## config.mk

```make
export PLATFORM = ihp-sg13g2
export DESIGN_NAME = qed_dup_injector_flat
export DESIGN_NICKNAME = d
export VERILOG_FILES = /design/src/rtl/qed_pkg.sv /design/src/rtl/qed_dup_injector_if.sv /design/src/rtl/qed_dup_fifo.sv /design/src/rtl/qed_dup_injector.sv /design/src/flat_wrapper.sv
export SDC_FILE = /design/constraint.sdc
export NUM_CORES = 1
export LEC_CHECK = 0
export BUFFER_PORTS_ARGS = -buffer_cell sg13g2_buf_1
export CORE_UTILIZATION = 52
export DETAILED_ROUTE_END_ITERATION = 8
export PLACE_DENSITY = 0.76
export SKIP_LAST_GASP = 1
export SYNTH_ARGS = -nofsm -noshare
export SYNTH_HDL_FRONTEND = slang
export SYNTH_SLANG_ARGS = --single-unit
```

## constraint.sdc

```tcl
create_clock -name clk -period 1.7 [get_ports clk]
set_input_delay 0.34 -clock clk [delete_from_list [all_inputs] [get_ports clk]]
set_output_delay 0.34 -clock clk [all_outputs]
set_load 0.02 [all_outputs]
```

## src/rtl/qed_pkg.sv

```systemverilog
// rtl/qed_pkg.sv - QED duplicator shared types, mode constants and register remap
// Purpose : mode values seen by the r[j] vs r[j+16] checker, FSM state enum,
//           SPARC register field positions and the original->duplicate remap.
// Ports   : none (package).
package qed_pkg;

  localparam int INSTR_W = 32;

  // Mode values; CHECK_MODE must match the value the consistency checker tests.
  localparam logic [1:0] ORIG_MODE  = 2'd0;
  localparam logic [1:0] DUP_MODE   = 2'd1;
  localparam logic [1:0] CHECK_MODE = 2'd2;

  typedef enum logic [1:0] {
    S_ORIG  = 2'd0,
    S_DUP   = 2'd1,
    S_DRAIN = 2'd2,
    S_CHECK = 2'd3
  } state_t;

  // SPARC format field positions
  localparam int OP_LSB  = 30;
  localparam int RD_LSB  = 25;
  localparam int OP2_LSB = 22;
  localparam int RS1_LSB = 14;
  localparam int I_BIT   = 13;
  localparam int RS2_LSB = 0;

  localparam logic [2:0] OP2_SETHI = 3'b100;

  // r1..r15 -> r17..r31; r0 and already-high registers are left alone.
  function automatic logic [4:0] remap_field(input logic [4:0] f);
    remap_field = ((f != 5'd0) && !f[4]) ? {1'b1, f[3:0]} : f;
  endfunction

  function automatic logic [INSTR_W-1:0] remap(input logic [INSTR_W-1:0] x);
    logic [INSTR_W-1:0] y;
    y = x;
    if (x[OP_LSB+1]) begin
      // Format 3 (op=10/11): rd, rs1, and rs2 unless the immediate form is used.
      y[RD_LSB+:5]  = remap_field(x[RD_LSB+:5]);
      y[RS1_LSB+:5] = remap_field(x[RS1_LSB+:5]);
      if (!x[I_BIT]) begin
        y[RS2_LSB+:5] = remap_field(x[RS2_LSB+:5]);
      end
    end else if (!x[OP_LSB] && (x[OP2_LSB+:3] == OP2_SETHI)) begin
      y[RD_LSB+:5] = remap_field(x[RD_LSB+:5]);
    end
    return y;
  endfunction

endpackage

```

## src/rtl/qed_dup_injector_if.sv

```systemverilog
// rtl/qed_dup_injector_if.sv - fetch-side and decode-side handshake bundle
// Purpose : groups the instruction input (from fetch) and output (to decode).
// Modports: slave  - the injector (consumes in_*, produces out_*)
//           master - the surrounding front end (produces in_*, consumes out_*)
interface qed_dup_injector_if #(
  parameter int IW = 32
);
  logic          in_valid;
  logic          in_ready;
  logic [IW-1:0] in_instr;
  logic          out_valid;
  logic          out_ready;
  logic [IW-1:0] out_instr;
  logic          out_is_dup;

  modport slave (
    input  in_valid, in_instr, out_ready,
    output in_ready, out_valid, out_instr, out_is_dup
  );

  modport master (
    output in_valid, in_instr, out_ready,
    input  in_ready, out_valid, out_instr, out_is_dup
  );
endinterface

```

## src/rtl/qed_dup_fifo.sv

```systemverilog
// rtl/qed_dup_fifo.sv - originals buffer awaiting duplication
// Purpose : DEPTH x IW FIFO with synchronous clear and occupancy count.
// Ports   : clk, rst (async active-low); i_clear drops all entries;
//           i_push/i_data write; i_pop advances head; o_head is the oldest
//           entry; o_full/o_empty/o_count report occupancy (count==DEPTH is full).
module qed_dup_fifo #(
  parameter int DEPTH = 8,
  parameter int IW    = 32,
  parameter int CW    = 4
) (
  input  logic          clk,
  input  logic          rst,
  input  logic          i_clear,
  input  logic          i_push,
  input  logic [IW-1:0] i_data,
  input  logic          i_pop,
  output logic [IW-1:0] o_head,
  output logic          o_full,
  output logic          o_empty,
  output logic [CW-1:0] o_count
);

  localparam int AW = $clog2(DEPTH);

  logic [IW-1:0] r_mem [DEPTH];
  logic [AW-1:0] r_wr_ptr;
  logic [AW-1:0] r_rd_ptr;
  logic [CW-1:0] r_count;
  logic          w_do_push;
  logic          w_do_pop;

  assign o_full    = (r_count == CW'(DEPTH));
  assign o_empty   = (r_count == '0);
  assign o_count   = r_count;
  assign o_head    = r_mem[r_rd_ptr];
  assign w_do_push = i_push & ~o_full & ~i_clear;
  assign w_do_pop  = i_pop & ~o_empty & ~i_clear;

  // Pointers wrap naturally because DEPTH is a power of two.
  always_ff @(posedge clk or negedge rst) begin
    if (!rst) begin
      r_wr_ptr <= '0;
      r_rd_ptr <= '0;
      r_count  <= '0;
    end else if (i_clear) begin
      r_wr_ptr <= '0;
      r_rd_ptr <= '0;
      r_count  <= '0;
    end else begin
      if (w_do_push) r_wr_ptr <= r_wr_ptr + AW'(1);
      if (w_do_pop)  r_rd_ptr <= r_rd_ptr + AW'(1);
      case ({w_do_push, w_do_pop})
        2'b10:   r_count <= r_count + CW'(1);
        2'b01:   r_count <= r_count - CW'(1);
        default: r_count <= r_count;
      endcase
    end
  end

  always_ff @(posedge clk) begin
    if (w_do_push) r_mem[r_wr_ptr] <= i_data;
  end

endmodule

```

## src/rtl/qed_dup_injector.sv

```systemverilog
// rtl/qed_dup_injector.sv - QED instruction duplicator for the decode front end
// Purpose : passes originals through while buffering them, replays them with
//           r1..r15 remapped to r17..r31, then signals CHECK_MODE once every
//           duplicate has committed.
// Ports   : clk, rst (async active-low); ena (0 = transparent bypass);
//           exec_dup (start replay); pipe_empty (nothing between issue and
//           commit); bus (slave side of fetch/decode handshakes);
//           qed_mode (ORIG/DUP/CHECK); pending (originals awaiting duplication).
module qed_dup_injector
  import qed_pkg::*;
#(
  parameter int DEPTH = 8,
  parameter int IW    = 32,
  parameter int CW    = 4
) (
  input  logic                 clk,
  input  logic                 rst,
  input  logic                 ena,
  input  logic                 exec_dup,
  input  logic                 pipe_empty,
  qed_dup_injector_if.slave    bus,
  output logic [1:0]           qed_mode,
  output logic [CW-1:0]        pending
);

  state_t        r_state;
  logic [1:0]    r_mode;
  logic [IW-1:0] w_head;
  logic          w_full;
  logic          w_empty;
  logic [CW-1:0] w_count;
  logic          w_push;
  logic          w_pop;
  logic          w_go_dup;

  qed_dup_fifo #(
    .DEPTH (DEPTH),
    .IW    (IW),
    .CW    (CW)
  ) u_fifo (
    .clk     (clk),
    .rst     (rst),
    .i_clear (~ena),
    .i_push  (w_push),
    .i_data  (bus.in_instr),
    .i_pop   (w_pop),
    .o_head  (w_head),
    .o_full  (w_full),
    .o_empty (w_empty),
    .o_count (w_count)
  );

  // Handshake steering. Outputs toward decode are held quiet while in reset;
  // in_ready keeps following its combinational rule.
  always_comb begin
    bus.in_ready   = 1'b0;
    bus.out_valid  = 1'b0;
    bus.out_instr  = '0;
    bus.out_is_dup = 1'b0;
    if (!ena) begin
      bus.in_ready = bus.out_ready;
      if (rst) begin
        bus.out_valid = bus.in_valid;
        bus.out_instr = bus.in_instr;
      end
    end else begin
      case (r_state)
        S_ORIG: begin
          bus.in_ready = bus.out_ready & ~w_full;
          if (rst) begin
            bus.out_valid = bus.in_valid;
            bus.out_instr = bus.in_instr;
          end
        end
        S_DUP: begin
          if (rst) begin
            bus.out_valid  = ~w_empty;
            bus.out_instr  = remap(w_head);
            bus.out_is_dup = 1'b1;
          end
        end
        default: ;
      endcase
    end
  end

  assign w_push = ena & (r_state == S_ORIG) & bus.in_valid & bus.in_ready;
  assign w_pop  = ena & (r_state == S_DUP) & bus.out_valid & bus.out_ready;

  // Replay decision looks at the occupancy after this cycle's push, so a push
  // coinciding with exec_dup (or filling the last slot) is kept and replayed.
  assign w_go_dup = (exec_dup & ((w_count != '0) | w_push)) |
                    w_full |
                    (w_push & (w_count == CW'(DEPTH - 1)));

  // qed_mode is registered alongside the state so it always matches it.
  always_ff @(posedge clk or negedge rst) begin
    if (!rst) begin
      r_state <= S_ORIG;
      r_mode  <= ORIG_MODE;
    end else if (!ena) begin
      r_state <= S_ORIG;
      r_mode  <= ORIG_MODE;
    end else begin
      case (r_state)
        S_ORIG: begin
          if (w_go_dup) begin
            r_state <= S_DUP;
            r_mode  <= DUP_MODE;
          end
        end
        S_DUP: begin
          if (w_pop && (w_count == CW'(1))) begin
            r_state <= S_DRAIN;
            r_mode  <= DUP_MODE;
          end
        end
        S_DRAIN: begin
          if (pipe_empty) begin
            r_state <= S_CHECK;
            r_mode  <= CHECK_MODE;
          end
        end
        default: begin
          r_state <= S_ORIG;
          r_mode  <= ORIG_MODE;
        end
      endcase
    end
  end

  assign qed_mode = r_mode;
  assign pending  = w_count;

endmodule

```

## src/flat_wrapper.sv

```systemverilog
// flat-port wrapper written by rule: the top's interface ports become plain ports
module qed_dup_injector_flat import qed_pkg::*;
#(
  parameter int DEPTH = 8,
  parameter int IW    = 32,
  parameter int CW    = 4
)
  (clk, rst, ena, exec_dup, pipe_empty, qed_mode, pending, bus_in_valid, bus_in_instr, bus_out_ready, bus_in_ready, bus_out_valid, bus_out_instr, bus_out_is_dup);
  qed_dup_injector_if #(.IW(IW)) bus_i ();
  input  logic clk;
  input  logic rst;
  input  logic ena;
  input  logic exec_dup;
  input  logic pipe_empty;
  output logic [1:0] qed_mode;
  output logic [CW-1:0] pending;
  input wire logic [$bits(bus_i.in_valid)-1:0] bus_in_valid;
  input wire logic [$bits(bus_i.in_instr)-1:0] bus_in_instr;
  input wire logic [$bits(bus_i.out_ready)-1:0] bus_out_ready;
  output wire logic [$bits(bus_i.in_ready)-1:0] bus_in_ready;
  output wire logic [$bits(bus_i.out_valid)-1:0] bus_out_valid;
  output wire logic [$bits(bus_i.out_instr)-1:0] bus_out_instr;
  output wire logic [$bits(bus_i.out_is_dup)-1:0] bus_out_is_dup;
  assign bus_i.in_valid = bus_in_valid;
  assign bus_i.in_instr = bus_in_instr;
  assign bus_i.out_ready = bus_out_ready;
  assign bus_in_ready = bus_i.in_ready;
  assign bus_out_valid = bus_i.out_valid;
  assign bus_out_instr = bus_i.out_instr;
  assign bus_out_is_dup = bus_i.out_is_dup;
  qed_dup_injector #(.DEPTH(DEPTH), .IW(IW), .CW(CW)) u_core (.clk(clk), .rst(rst), .ena(ena), .exec_dup(exec_dup), .pipe_empty(pipe_empty), .bus(bus_i), .qed_mode(qed_mode), .pending(pending));
endmodule
```

==> results of run 1 <==
## state kept, by name, summed over array words and instances (netlist names)
signal / flops
u_core.u_fifo.r_mem: 256
u_core.u_fifo.r_rd_ptr: 3
u_core.u_fifo.o_count: 4
u_core.qed_mode: 2
u_core.u_fifo.r_wr_ptr: 3
u_core.r_state: 2
## placed cells by master, fill, tap and decap left out, drive strengths merged
cell and count:
a21o 4, inv 38, tiehi 256, nand2b 3
mux2 289, xor2 4, nand2 7, nand4 5
nor3 4, and3 2, nor2 14, nor4 9
o21ai 10, and2 7, nor2b 1, a221oi 1
or4 1, or2 3, mux4 64, dfrbpq 270
buf 291, a21oi 3, nand3b 1, xnor2 4
nand3 9, a22oi 34
## final cells by class
type,instances,area (um^2)
fill,1869,14670
sequential,270,13240
multi-input combinational,479,9074
timing repair buffer,242,3034
clock buffer,49,2027
tie,256,1858
inverter,37,203.2
clock inverter,1,7.258
## worst max path at each step
stage	start	endpoint	slack (ps)	cells past startpoint
floorplan	u_core.u_fifo.r_rd_ptr[0]$_DFFE_PN0P_	bus_out_instr[18]	40	7
global placement	u_core.u_fifo.r_rd_ptr[2]$_DFFE_PN0P_	bus_out_instr[31]	-70	7
detailed placement	u_core.u_fifo.r_rd_ptr[1]$_DFFE_PN0P_	bus_out_instr[4]	-80	8
CTS	u_core.u_fifo.r_rd_ptr[1]$_DFFE_PN0P_	bus_out_instr[29]	-180	8
global route	u_core.u_fifo.r_rd_ptr[0]$_DFFE_PN0P_	bus_out_instr[29]	-310	9
finish	u_core.u_fifo.r_rd_ptr[0]$_DFFE_PN0P_	bus_out_instr[29]	-230	9
## cell usage after synthesis, types with 4 or more instances
cell type	instances
a21o_1	4
a22oi_1	34
and2_1	7
buf_1	52
buf_2	20
buf_4	13
buf_8	15
dfrbpq_1	270
inv_1	37
mux2_1	289
mux4_1	64
nand2_1	7
nand3_1	9
nand4_1	5
nor2_1	14
nor4_1	5
nor4_2	4
o21ai_1	10
xnor2_1	4
xor2_1	4
## routing by layer
metal | up-vias | GRT usage (%)
Metal1 | 4149 | -
Metal2 | 3645 | 22.51
Metal3 | 64 | 14.46
Metal4 | 2 | 0.05671
Metal5 | - | 0
## stage by stage
| step | setup TNS, ps | setup WS, ps | power (mW) | std cells | util [%] |
|---|---|---|---|---|---|
| 6_report | -1671 | -234.1 | 16.34 | 1334 | 66.74 |
| 4_1_cts | -2240 | -178.9 | 16.36 | 1324 | 66.20 |
| 3_5_place_dp | -1652 | -75.44 | 10.62 | 1265 | 60.21 |
| 3_3_place_gp | -199.8 | -69.89 | 10.59 | 1265 | 60.21 |
| 2_1_floorplan | 0 | 40.08 | 10.31 | 1142 | - |
| 5_1_grt | -4680 | -311.7 | 16.75 | 1334 | 66.74 |
## cell families after synthesis
family	synth area share (%)
DFF	56.19
xor gates and xnor gates	0.4933
AOI/OAI and AO/OA	2.345
muxes	32.63
buffers and inverters	5.534
other	0.03083
and+or+nand+nor	2.775
## tightest hold or removal path: stages
cell and delay, ps:
buf_1 60, buf_2 110, and2_1 80
## power breakdown
| group | total (mW) | internal [mW] | switching, mW |
|---|---|---|---|
| combinational | 1.21 | 0.698 | 0.515 |
| sequential | 9.44 | 9.26 | 0.180 |
| clock | 5.69 | 3.79 | 1.90 |
| total | 16.3 | 13.8 | 2.59 |
## timing repair
action	4_1_cts	5_1_grt
endpoints found under the setup margin	32	33
gates resized for setup	85	21
pin swaps	11	12
setup buffers	11	13
==> summary.md, run 1 <==
| Metric | Value |
|---|---|
| Clock Pin Slew Worst Setup and Hold Paths | roughly 30 ps |
| Global-route usage over all layers | under 10% |
| Pre-Repair DR Iteration Count | 4 |
| Ant diodes | 0 |
| # H-tree levels | 3 |
| Slew Limit Headroom | about nine tenths |
| Reg2Reg Depth | 7 |
| Largest delay share family, worst path | multiplexers |
| Clock Sinks | 270 |
| Worst Tran Pin Value | between 200 and 250 ps |
| Cell mode on critical path | buf_16 |
| Post-Synthesis Cells | roughly 890 |
| First-pass GRT wire length | roughly 64,000 um |
| Hold Crit Start | ena |
| Yosys reg bits | between 200 and 300 |
| Vias in the first global route | slightly below 9,000 |
| Final Max Slew Viols | 0 |
| Crit Path Max Fanout | 7 |
| # setup viols final | 22 |
| Yosys top cell area share | around 56% |
| Io pins | 80 |
| Routability-driven placement congestion ratio | around 0.47 |
| Leakage | about 1200 nW |
| Reg-to-reg slack, setup | about 180 ps |
| Hold EP | u_core.r_state[1]$_DFFE_PN0P_ |
| GRT overflow | 0 |
| Root buf cell | buf_8 |
| Final Hold Slack | roughly 310 ps |
| Reg2reg end | u_core.u_fifo.r_mem[6][7]$_DFFE_PP_ |
| Unique masters post-synth | 31 |
| Metal3 wire length | between 15,000 and 20,000 um |
| Hold Vio Cnt, Final | 0 |
| Routed Metal4 length | 337 um |
| CTS Hold Bufs | 0 |
| Crit path arrival time | 1590 ps |
| CP Cell Sequence | buf_16 > buf_16 > mux4_1 > mux2_1 > inv_1 > nor4_2 > o21ai_1 > nand2_2 > buf_8 |
| Max-cap violations | 0 |
| Die width | 247.8 um |
| Crit. End Element | output port |
| DIE HEIGHT | about 250 um |
| Vias | 7,860 |
| Clk Latency, worst-skew pair | 310 ps |
| Cells on Worst Hold Path | 3 |
| Syn. warnings | 1 |
| Synth top area cells | dfrbpq_1 (56%), mux2_1 (22%), mux4_1 (10%), buf_1 (1.6%), a22oi_1 (1.6%) |
| Min Clock Period, post-route | slightly below 2000 ps |
| Unrepaired setup endpoints after global routing | true |
| Initial antenna violation count | 0 |
| Clk_skew | ~8 ps |
| Number of vias per cell | between 5 and 6 |
| Mean Syn Cell Area | roughly 27 um^2 |
| Sequential share of the synthesized area | between 50% and 60% |
| Critical Path Max Stage Delay | 250 ps |
| Layout Nets | 1,368 |
| Final Instance Area | 29,440 um^2 |
| Max-fanout violation count | 0 |
| Worst path required time | ~1400 ps |
| Top Layer Used | Metal5 |
| Clock Tree Buf Depth | 3 |
| Failing checks | setup timing |
| Routed Antenna Nets | 0 |
| Critical Path Start Type | register |
| Mapped Area | roughly 24,000 um^2 |
| Floorplan row count | 55 |
| FF-to-FF Start | u_core.u_fifo.o_count[1]$_DFFE_PN0P_ |
| Status | finished with violations |
| Die area | a little over 60,000 um^2 |
| Routed WL | about 42,000 um |
| Initial Utilization | between 50% and 60% |
| TritonCTS Buffers | 43 |
| Wl on Metal2 | roughly 23,000 um |
| Residual DRC count | 0 |
| CTS tree | done |
| Largest net degree at the start of global routing | 9 |
| PD cells | about 560 nW/um^2 |
| Critical path type | reg -> out |
| Buf/Inv on CP | 4 |
| Area grow syn2layout | 25.05% |
| Fmax | just over 0.5 GHz |
| DPL Wire Length | 30,610 um |
| CP max-delay cell | dfrbpq_2 |
| Post-Place Cell Area | ~27,000 um^2 |
| Main synth FF type | dfrbpq_1 |
| Input/output buffers | 79 |
| Crit share post-route | 113.8% |
| Placeable core area | 44,110 um^2 |
| Hold crit path type | in -> reg |
| TAP cells | 0 |
| Share of post-route cells with drive strength above 1 | 14.24% |
| Final WS setup | -234.1 ps |
| Drt first-iter violations | approximately 330 |
| Cell taking the most area after synthesis | dfrbpq_1 |
| WL/cell | approximately 32 um |
| Peak VDD IR | between 5000 and 6000 uV |
Note: power is estimated with default switching activity, not from simulation.
==> run 2, diff against run 1 <==
--- a/config.mk
+++ b/config.mk
@@ -6,9 +6,10 @@
 export NUM_CORES = 1
 export LEC_CHECK = 0
 export BUFFER_PORTS_ARGS = -buffer_cell sg13g2_buf_1
-export CORE_UTILIZATION = 52
+export CORE_MARGIN = 20
+export CORE_UTILIZATION = 55
 export DETAILED_ROUTE_END_ITERATION = 8
-export PLACE_DENSITY = 0.76
+export PLACE_DENSITY = 0.8
 export SKIP_LAST_GASP = 1
 export SYNTH_ARGS = -nofsm -noshare
 export SYNTH_HDL_FRONTEND = slang
==> run 2 against run 1 <==
The flow still finishes with violations (setup timing); cell area is 1.4% higher; non-clock buffer count is 2 higher; power is 0.46% higher; via count is 1.5% higher; critical path depth is 1 lower; utilization is 4.1 points higher; highest routed layer is now Metal4; cell count is 0.15% higher; worst hold slack better by 3.3 ps; largest power group unchanged.
==> summary.md, run 2 (synthesized netlist as in run 1, its figures left out) <==
| Metric | Value |
|---|---|
| CTS tree | done |
| Root buf cell | buf_8 |
| FF-to-FF Start | u_core.r_state[0]$_DFFE_PN0P_ |
| Clk Latency, worst-skew pair | approximately 300 ps |
| Routability-driven placement congestion ratio | around 0.5 |
| Clock Tree Buf Depth | 3 |
| Input/output buffers | between 70 and 80 |
| Die area | roughly 61,000 um^2 |
| Placeable core area | approximately 42,000 um^2 |
| Pre-Repair DR Iteration Count | 5 |
| Max-fanout violation count | 0 |
| Leakage | approximately 1000 nW |
| Number of flip-flops in the largest register | about 260 |
| DPL Wire Length | roughly 30,000 um |
| Clk_skew | 5.121 ps |
| Unrepaired setup endpoints after global routing | true |
| Io pins | 80 |
| Cells on Worst Hold Path | 1 |
| # H-tree levels | 3 |
| Global-route usage over all layers | under 10% |
| Vias in the first global route | ~8,700 |
| Routed Antenna Nets | 0 |
| Largest net degree at the start of global routing | 9 |
| Reg2Reg Depth | 7 |
| Worst Tran Pin Value | ~300 ps |
| Post-layout power | approximately 16 mW |
| Hold EP | u_core.u_fifo.r_mem[1][6]$_DFFE_PP_ |
| Worst slack, placed | -55.18 ps |
| TAP cells | 0 |
| DIE HEIGHT | between 200 and 250 um |
| Reg-to-reg slack, setup | approximately 170 ps |
| Min Clock Period, post-route | approximately 1900 ps |
| Die width | around 250 um |
| Crit. End Element | output port |
| Failing checks | setup timing |
| TritonCTS Buffers | 43 |
| Ant diodes | 0 |
| Residual DRC count | 0 |
| Initial antenna violation count | 0 |
| Floorplan row count | 54 |
| First-pass GRT wire length | 64,600 um |
| Peak VDD IR | 9411 uV |
| Critical Path Start Type | register |
| Crit share post-route | 111.6% |
| Routed WL | 42,820 um |
| Hold crit path type | reg -> reg |
| Number of vias per cell | between 5 and 6 |
| WL/cell | about 32 um |
| CTS Hold Bufs | 0 |
| Final WS setup | -197.3 ps |
| Final Max Slew Viols | 0 |
| Commonest non-fill, non-tap cell in the layout | mux2_1 |
| Hold Vio Cnt, Final | 0 |
| # setup viols final | 21 |
| Clock Sinks | 270 |
| Crit Path Max Fanout | 7 |
| Critical path type | reg -> out |
| Hold Crit Start | u_core.u_fifo.r_mem[1][6]$_DFFE_PP_ |
| Logic gate share of total power | 7.7% |
| Internal Power | 13.79 mW |
| Max-cap violations | 0 |
| Share of post-route cells with drive strength above 1 | 15.49% |
| PD cells | around 550 nW/um^2 |
| Crit path arrival time | 1560 ps |
| Slew Limit Headroom | ~90% |
| Status | finished with violations |
| Commonest non-fill, non-tap cells in the layout | mux2_1 (282), dfrbpq_1 (265), tiehi (256) |
| Area grow syn2layout | 26.86% |
| Largest Register | u_core.u_fifo.r_mem |
| Layout Nets | 1,370 |
| Drt first-iter violations | roughly 330 |
| Seq pwr share | between 50 and 60% |
| Initial Utilization | a little under three fifths |
| P_sw | about 2.6 mW |
| Clock Pin Slew Worst Setup and Hold Paths | 30 ps |
| Worst path required time | about 1400 ps |
| Switching fraction of total power | about 16% |
| GRT overflow | 0 |
| Clk pwr share | between 30% and 40% |
| Final Hold Slack | between 300 and 400 ps |
| Reg2reg end | u_core.u_fifo.r_mem[7][7]$_DFFE_PP_ |
| Fmax | between 0.5 and 0.6 GHz |
| Vias | ~8,000 |
## run 2: cell type report
type / instances / area [um^2]
repair buffers: 244 / 3469
clock buffers: 49 / 2027
clock inverters: 1 / 7.258
inverters: 37 / 203.2
fillers: 1629 / 12270
flip-flops and latches: 270 / 13240
multi-input cells: 479 / 9065
tie cells: 256 / 1858
## run 2: stage by stage
| step | util, % | instance area, um^2 | std cells | TNS, ps |
|---|---|---|---|---|
| 6_report | 70.89 | 29870 | 1336 | -2344 |
| 5_1_grt | 70.89 | 29870 | 1336 | -4935 |
| 4_1_cts | 69.84 | 29420 | 1324 | -1989 |
| 3_5_place_dp | 63.10 | 26580 | 1265 | -102.3 |
| 3_3_place_gp | 63.10 | 26580 | 1265 | -111.6 |
| 2_1_floorplan | - | 25390 | 1142 | 0 |
## run 2: worst max-delay path by stage
stage                                     startpoint                 to  cells past startpoint
6_report       u_core.u_fifo.r_rd_ptr[0]$_DFFE_PN0P_   bus_out_instr[4]                      8
5_1_grt        u_core.u_fifo.r_rd_ptr[1]$_DFFE_PN0P_  bus_out_instr[29]                      8
4_1_cts        u_core.u_fifo.r_rd_ptr[0]$_DFFE_PN0P_  bus_out_instr[18]                      8
3_5_place_dp   u_core.u_fifo.r_rd_ptr[2]$_DFFE_PN0P_  bus_out_instr[29]                      9
3_3_place_gp   u_core.u_fifo.r_rd_ptr[2]$_DFFE_PN0P_  bus_out_instr[29]                      9
2_1_floorplan  u_core.u_fifo.r_rd_ptr[0]$_DFFE_PN0P_  bus_out_instr[18]                      7
## run 2: per-layer routing
layer	global-route usage [%]	routed length, um	vias to the layer above
Metal5	0	0	-
Metal2	23.30	23560	3691
Metal1	-	-	4166
Metal3	14.26	18370	120
Metal4	0	891	0
## run 2: power by group through the flow
stage | Combinational, mW | Clock [mW] | Sequential (mW)
floorplan | 0.879 | 0 | 9.43
global placement | 1.10 | 0 | 9.48
detailed placement | 1.12 | 0 | 9.50
CTS | 1.20 | 5.73 | 9.44
global route | 1.37 | 5.95 | 9.47
finish | 1.27 | 5.71 | 9.44
## run 2: timing repair
action,CTS,global route
setup endpoints to repair,33,33
pin swaps,17,12
cloned,0,0
gates resized for setup,103,42
hold endpoints to repair,0,0
setup buffers,10,16
## run 2: worst max-delay path, cell delays in order, from the launching register on
cell and delay, ps:
dfrbpq_2 220, buf_16 100, buf_16 80, mux4_1 220, mux2_2 180, nor4_2 160, nor3_2 60, nand2b_1 110
buf_2 120
==> run 3, diff against run 2 <==
--- a/config.mk
+++ b/config.mk
@@ -5,7 +5,7 @@
 export SDC_FILE = /design/constraint.sdc
 export NUM_CORES = 1
 export LEC_CHECK = 0
-export BUFFER_PORTS_ARGS = -buffer_cell sg13g2_buf_1
+export BUFFER_PORTS_ARGS = -buffer_cell sg13g2_buf_2
 export CORE_MARGIN = 20
 export CORE_UTILIZATION = 55
 export DETAILED_ROUTE_END_ITERATION = 8
==> run 3 against run 2 <==
The run still ends with setup timing unresolved; cell area fell by 0.96%; setup slack worse by 6.7 ps; first-iteration DRC count rose by 35%; global-route usage hardly changed; fmax shrank 0.35%; utilization is 0.68 points lower; critical path depth up 1; worst hold slack got worse by 68 ps; critical endpoint is now bus_out_instr[29]; largest cell class unchanged.
==> summary.md, run 3 (synthesized netlist as in run 1, its figures left out) <==
| Metric | Value |
|---|---|
| # setup viols final | 24 |
| Hold crit path type | in -> async |
| DIE HEIGHT | between 200 and 250 um |
| Root buf cell | buf_8 |
| Initial Utilization | a little under three fifths |
| Largest net degree at the start of global routing | 9 |
| Vias | 8,015 |
| Share of post-route cells with drive strength above 1 | ~18% |
| Hold Vio Cnt, Final | 0 |
| Largest Register | u_core.u_fifo.r_mem |
| Residual DRC count | 0 |
| Routability-driven placement congestion ratio | around 0.49 |
| Leakage | 1036 nW |
| Post-layout power | roughly 16 mW |
| Drt first-iter violations | 450 |
| Peak VDD IR | ~11,000 uV |
| Clock Pin Slew Worst Setup and Hold Paths | approximately 30 ps |
| Unrepaired setup endpoints after global routing | true |
| Clk_skew | about 5.3 ps |
| Final Instance Area | 29,580 um^2 |
| DPL Wire Length | about 31,000 um |
| Layout Nets | 1,374 |
| Clock Sinks | 270 |
| Global-route usage over all layers | under 10% |
| Slew Limit Headroom | about nine tenths |
| Area grow syn2layout | 25.64% |
| Worst Tran Pin Value | 264.5 ps |
| Critical Path Start Type | register |
| First-pass GRT wire length | about 65,000 um |
| Crit path arrival time | ~1600 ps |
| Layout Cells excl Fill | between 1,000 and 1,500 |
| CTS Hold Bufs | 0 |
| Wl on Metal2 | between 20,000 and 25,000 um |
| Worst slack, placed | -188.2 ps |
| Final Core Density | a little over two thirds |
| Crit share post-route | 112.0% |
| Routed WL | around 42,000 um |
| Ant diodes | 0 |
| Routed Metal4 length | approximately 850 um |
| Final Hold Slack | about 250 ps |
| Metal3 wire length | approximately 18,000 um |
| Final WS setup | -204.0 ps |
| Pre-Repair DR Iteration Count | 4 |
| Clk Latency, worst-skew pair | around 300 ps |
| Post-Place Cell Area | ~27,000 um^2 |
| Fmax | between 0.5 and 0.6 GHz |
| Number of flip-flops in the largest register | about 260 |
| GRT overflow | 0 |
| Critical path type | reg -> out |
| Status | finished with violations |
| Die area | around 61,000 um^2 |
| Vias in the first global route | ~8,800 |
| Reg2Reg Depth | 8 |
| TAP cells | 0 |
| Initial antenna violation count | 0 |
| Crit Path Max Fanout | 8 |
| Placed Cells | 1,271 |
| Io pins | 80 |
| Placeable core area | around 42,000 um^2 |
| Crit. End Element | output port |
| # H-tree levels | 3 |
| TritonCTS Buffers | 43 |
| Clock Tree Buf Depth | 3 |
| CTS tree | done |
| Input/output buffers | 79 |
| # fillers | 1,694 |
| Number of vias per cell | 5.981 |
| Routed Antenna Nets | 0 |
| Max-fanout violation count | 0 |
| WL/cell | 31.71 um |
| Failing checks | setup timing |
| Commonest non-fill, non-tap cells in the layout | mux2_1 (286), dfrbpq_1 (265), tiehi (256) |
| PD cells | approximately 550 nW/um^2 |
| Final setup TNS | -2602 ps |
| Max-cap violations | 0 |
| Commonest non-fill, non-tap cell in the layout | mux2_1 |
| Final Max Slew Viols | 0 |
| Die width | 246.9 um |
| Floorplan row count | 54 |
| Worst path required time | between 1000 and 1500 ps |
| Min Clock Period, post-route | about 1900 ps |
run 3: final cells by class:
class                           instances  area [um^2]  area share (%)
Multi-Input combinational cell        479         9067           30.65
Tie cell                              256         1858           6.281
Clock buffer                           49         2027           6.852
Clock inverter                          1        7.258         0.02454
Timing Repair Buffer                  248         3181           10.75
Inverter                               37        203.2          0.6870
Sequential cell                       270        13240           44.75
run 3: report_power, final:
part / internal, mW / switching, mW
sequential: 9.26 / 0.182
combinational: 0.710 / 0.517
clock: 3.79 / 1.86
total: 13.8 / 2.56
run 3: worst paths after layout:
kind,endpoint,slack (ps),startpoint
max,bus_out_instr[29],-200,u_core.u_fifo.r_rd_ptr[1]$_DFFE_PN0P_
min,u_core.u_fifo.o_count[1]$_DFFE_PN0P_,250,rst
max reg2reg,u_core.u_fifo.r_mem[7][30]$_DFFE_PP_,140,u_core.u_fifo.o_count[1]$_DFFE_PN0P_
min reg2reg,u_core.u_fifo.r_mem[7][8]$_DFFE_PP_,320,u_core.u_fifo.r_mem[7][8]$_DFFE_PP_
max in group asynchronous,u_core.u_fifo.o_count[0]$_DFFE_PN0P_,1120,rst
min in group clk,u_core.qed_mode[1]$_DFFE_PN0P_,310,pipe_empty
run 3: per-layer routing:
| metal | global-route usage [%] | up-vias | part of all wire [%] |
|---|---|---|---|
| Metal5 | 0 | - | 0 |
| Metal4 | 0 | 0 | 2.0 |
| Metal3 | 14.11 | 143 | 42 |
| Metal2 | 23.53 | 3703 | 56 |
| Metal1 | - | 4169 | - |
run 3: worst max-delay path, stage by stage, from the launching register on:
cell	delay [ps]
dfrbpq_2	250
buf_16	120
mux4_1	230
mux2_1	150
nor4_2	150
buf_2	120
nor2_2	30
o21ai_1	40
nand2_1	70
buf_2	110
run 3: repair_timing:
item	in CTS	in global routing
setup buffers	15	10
pin swaps	12	15
gates resized for setup	52	21
endpoints found under the setup margin	32	40
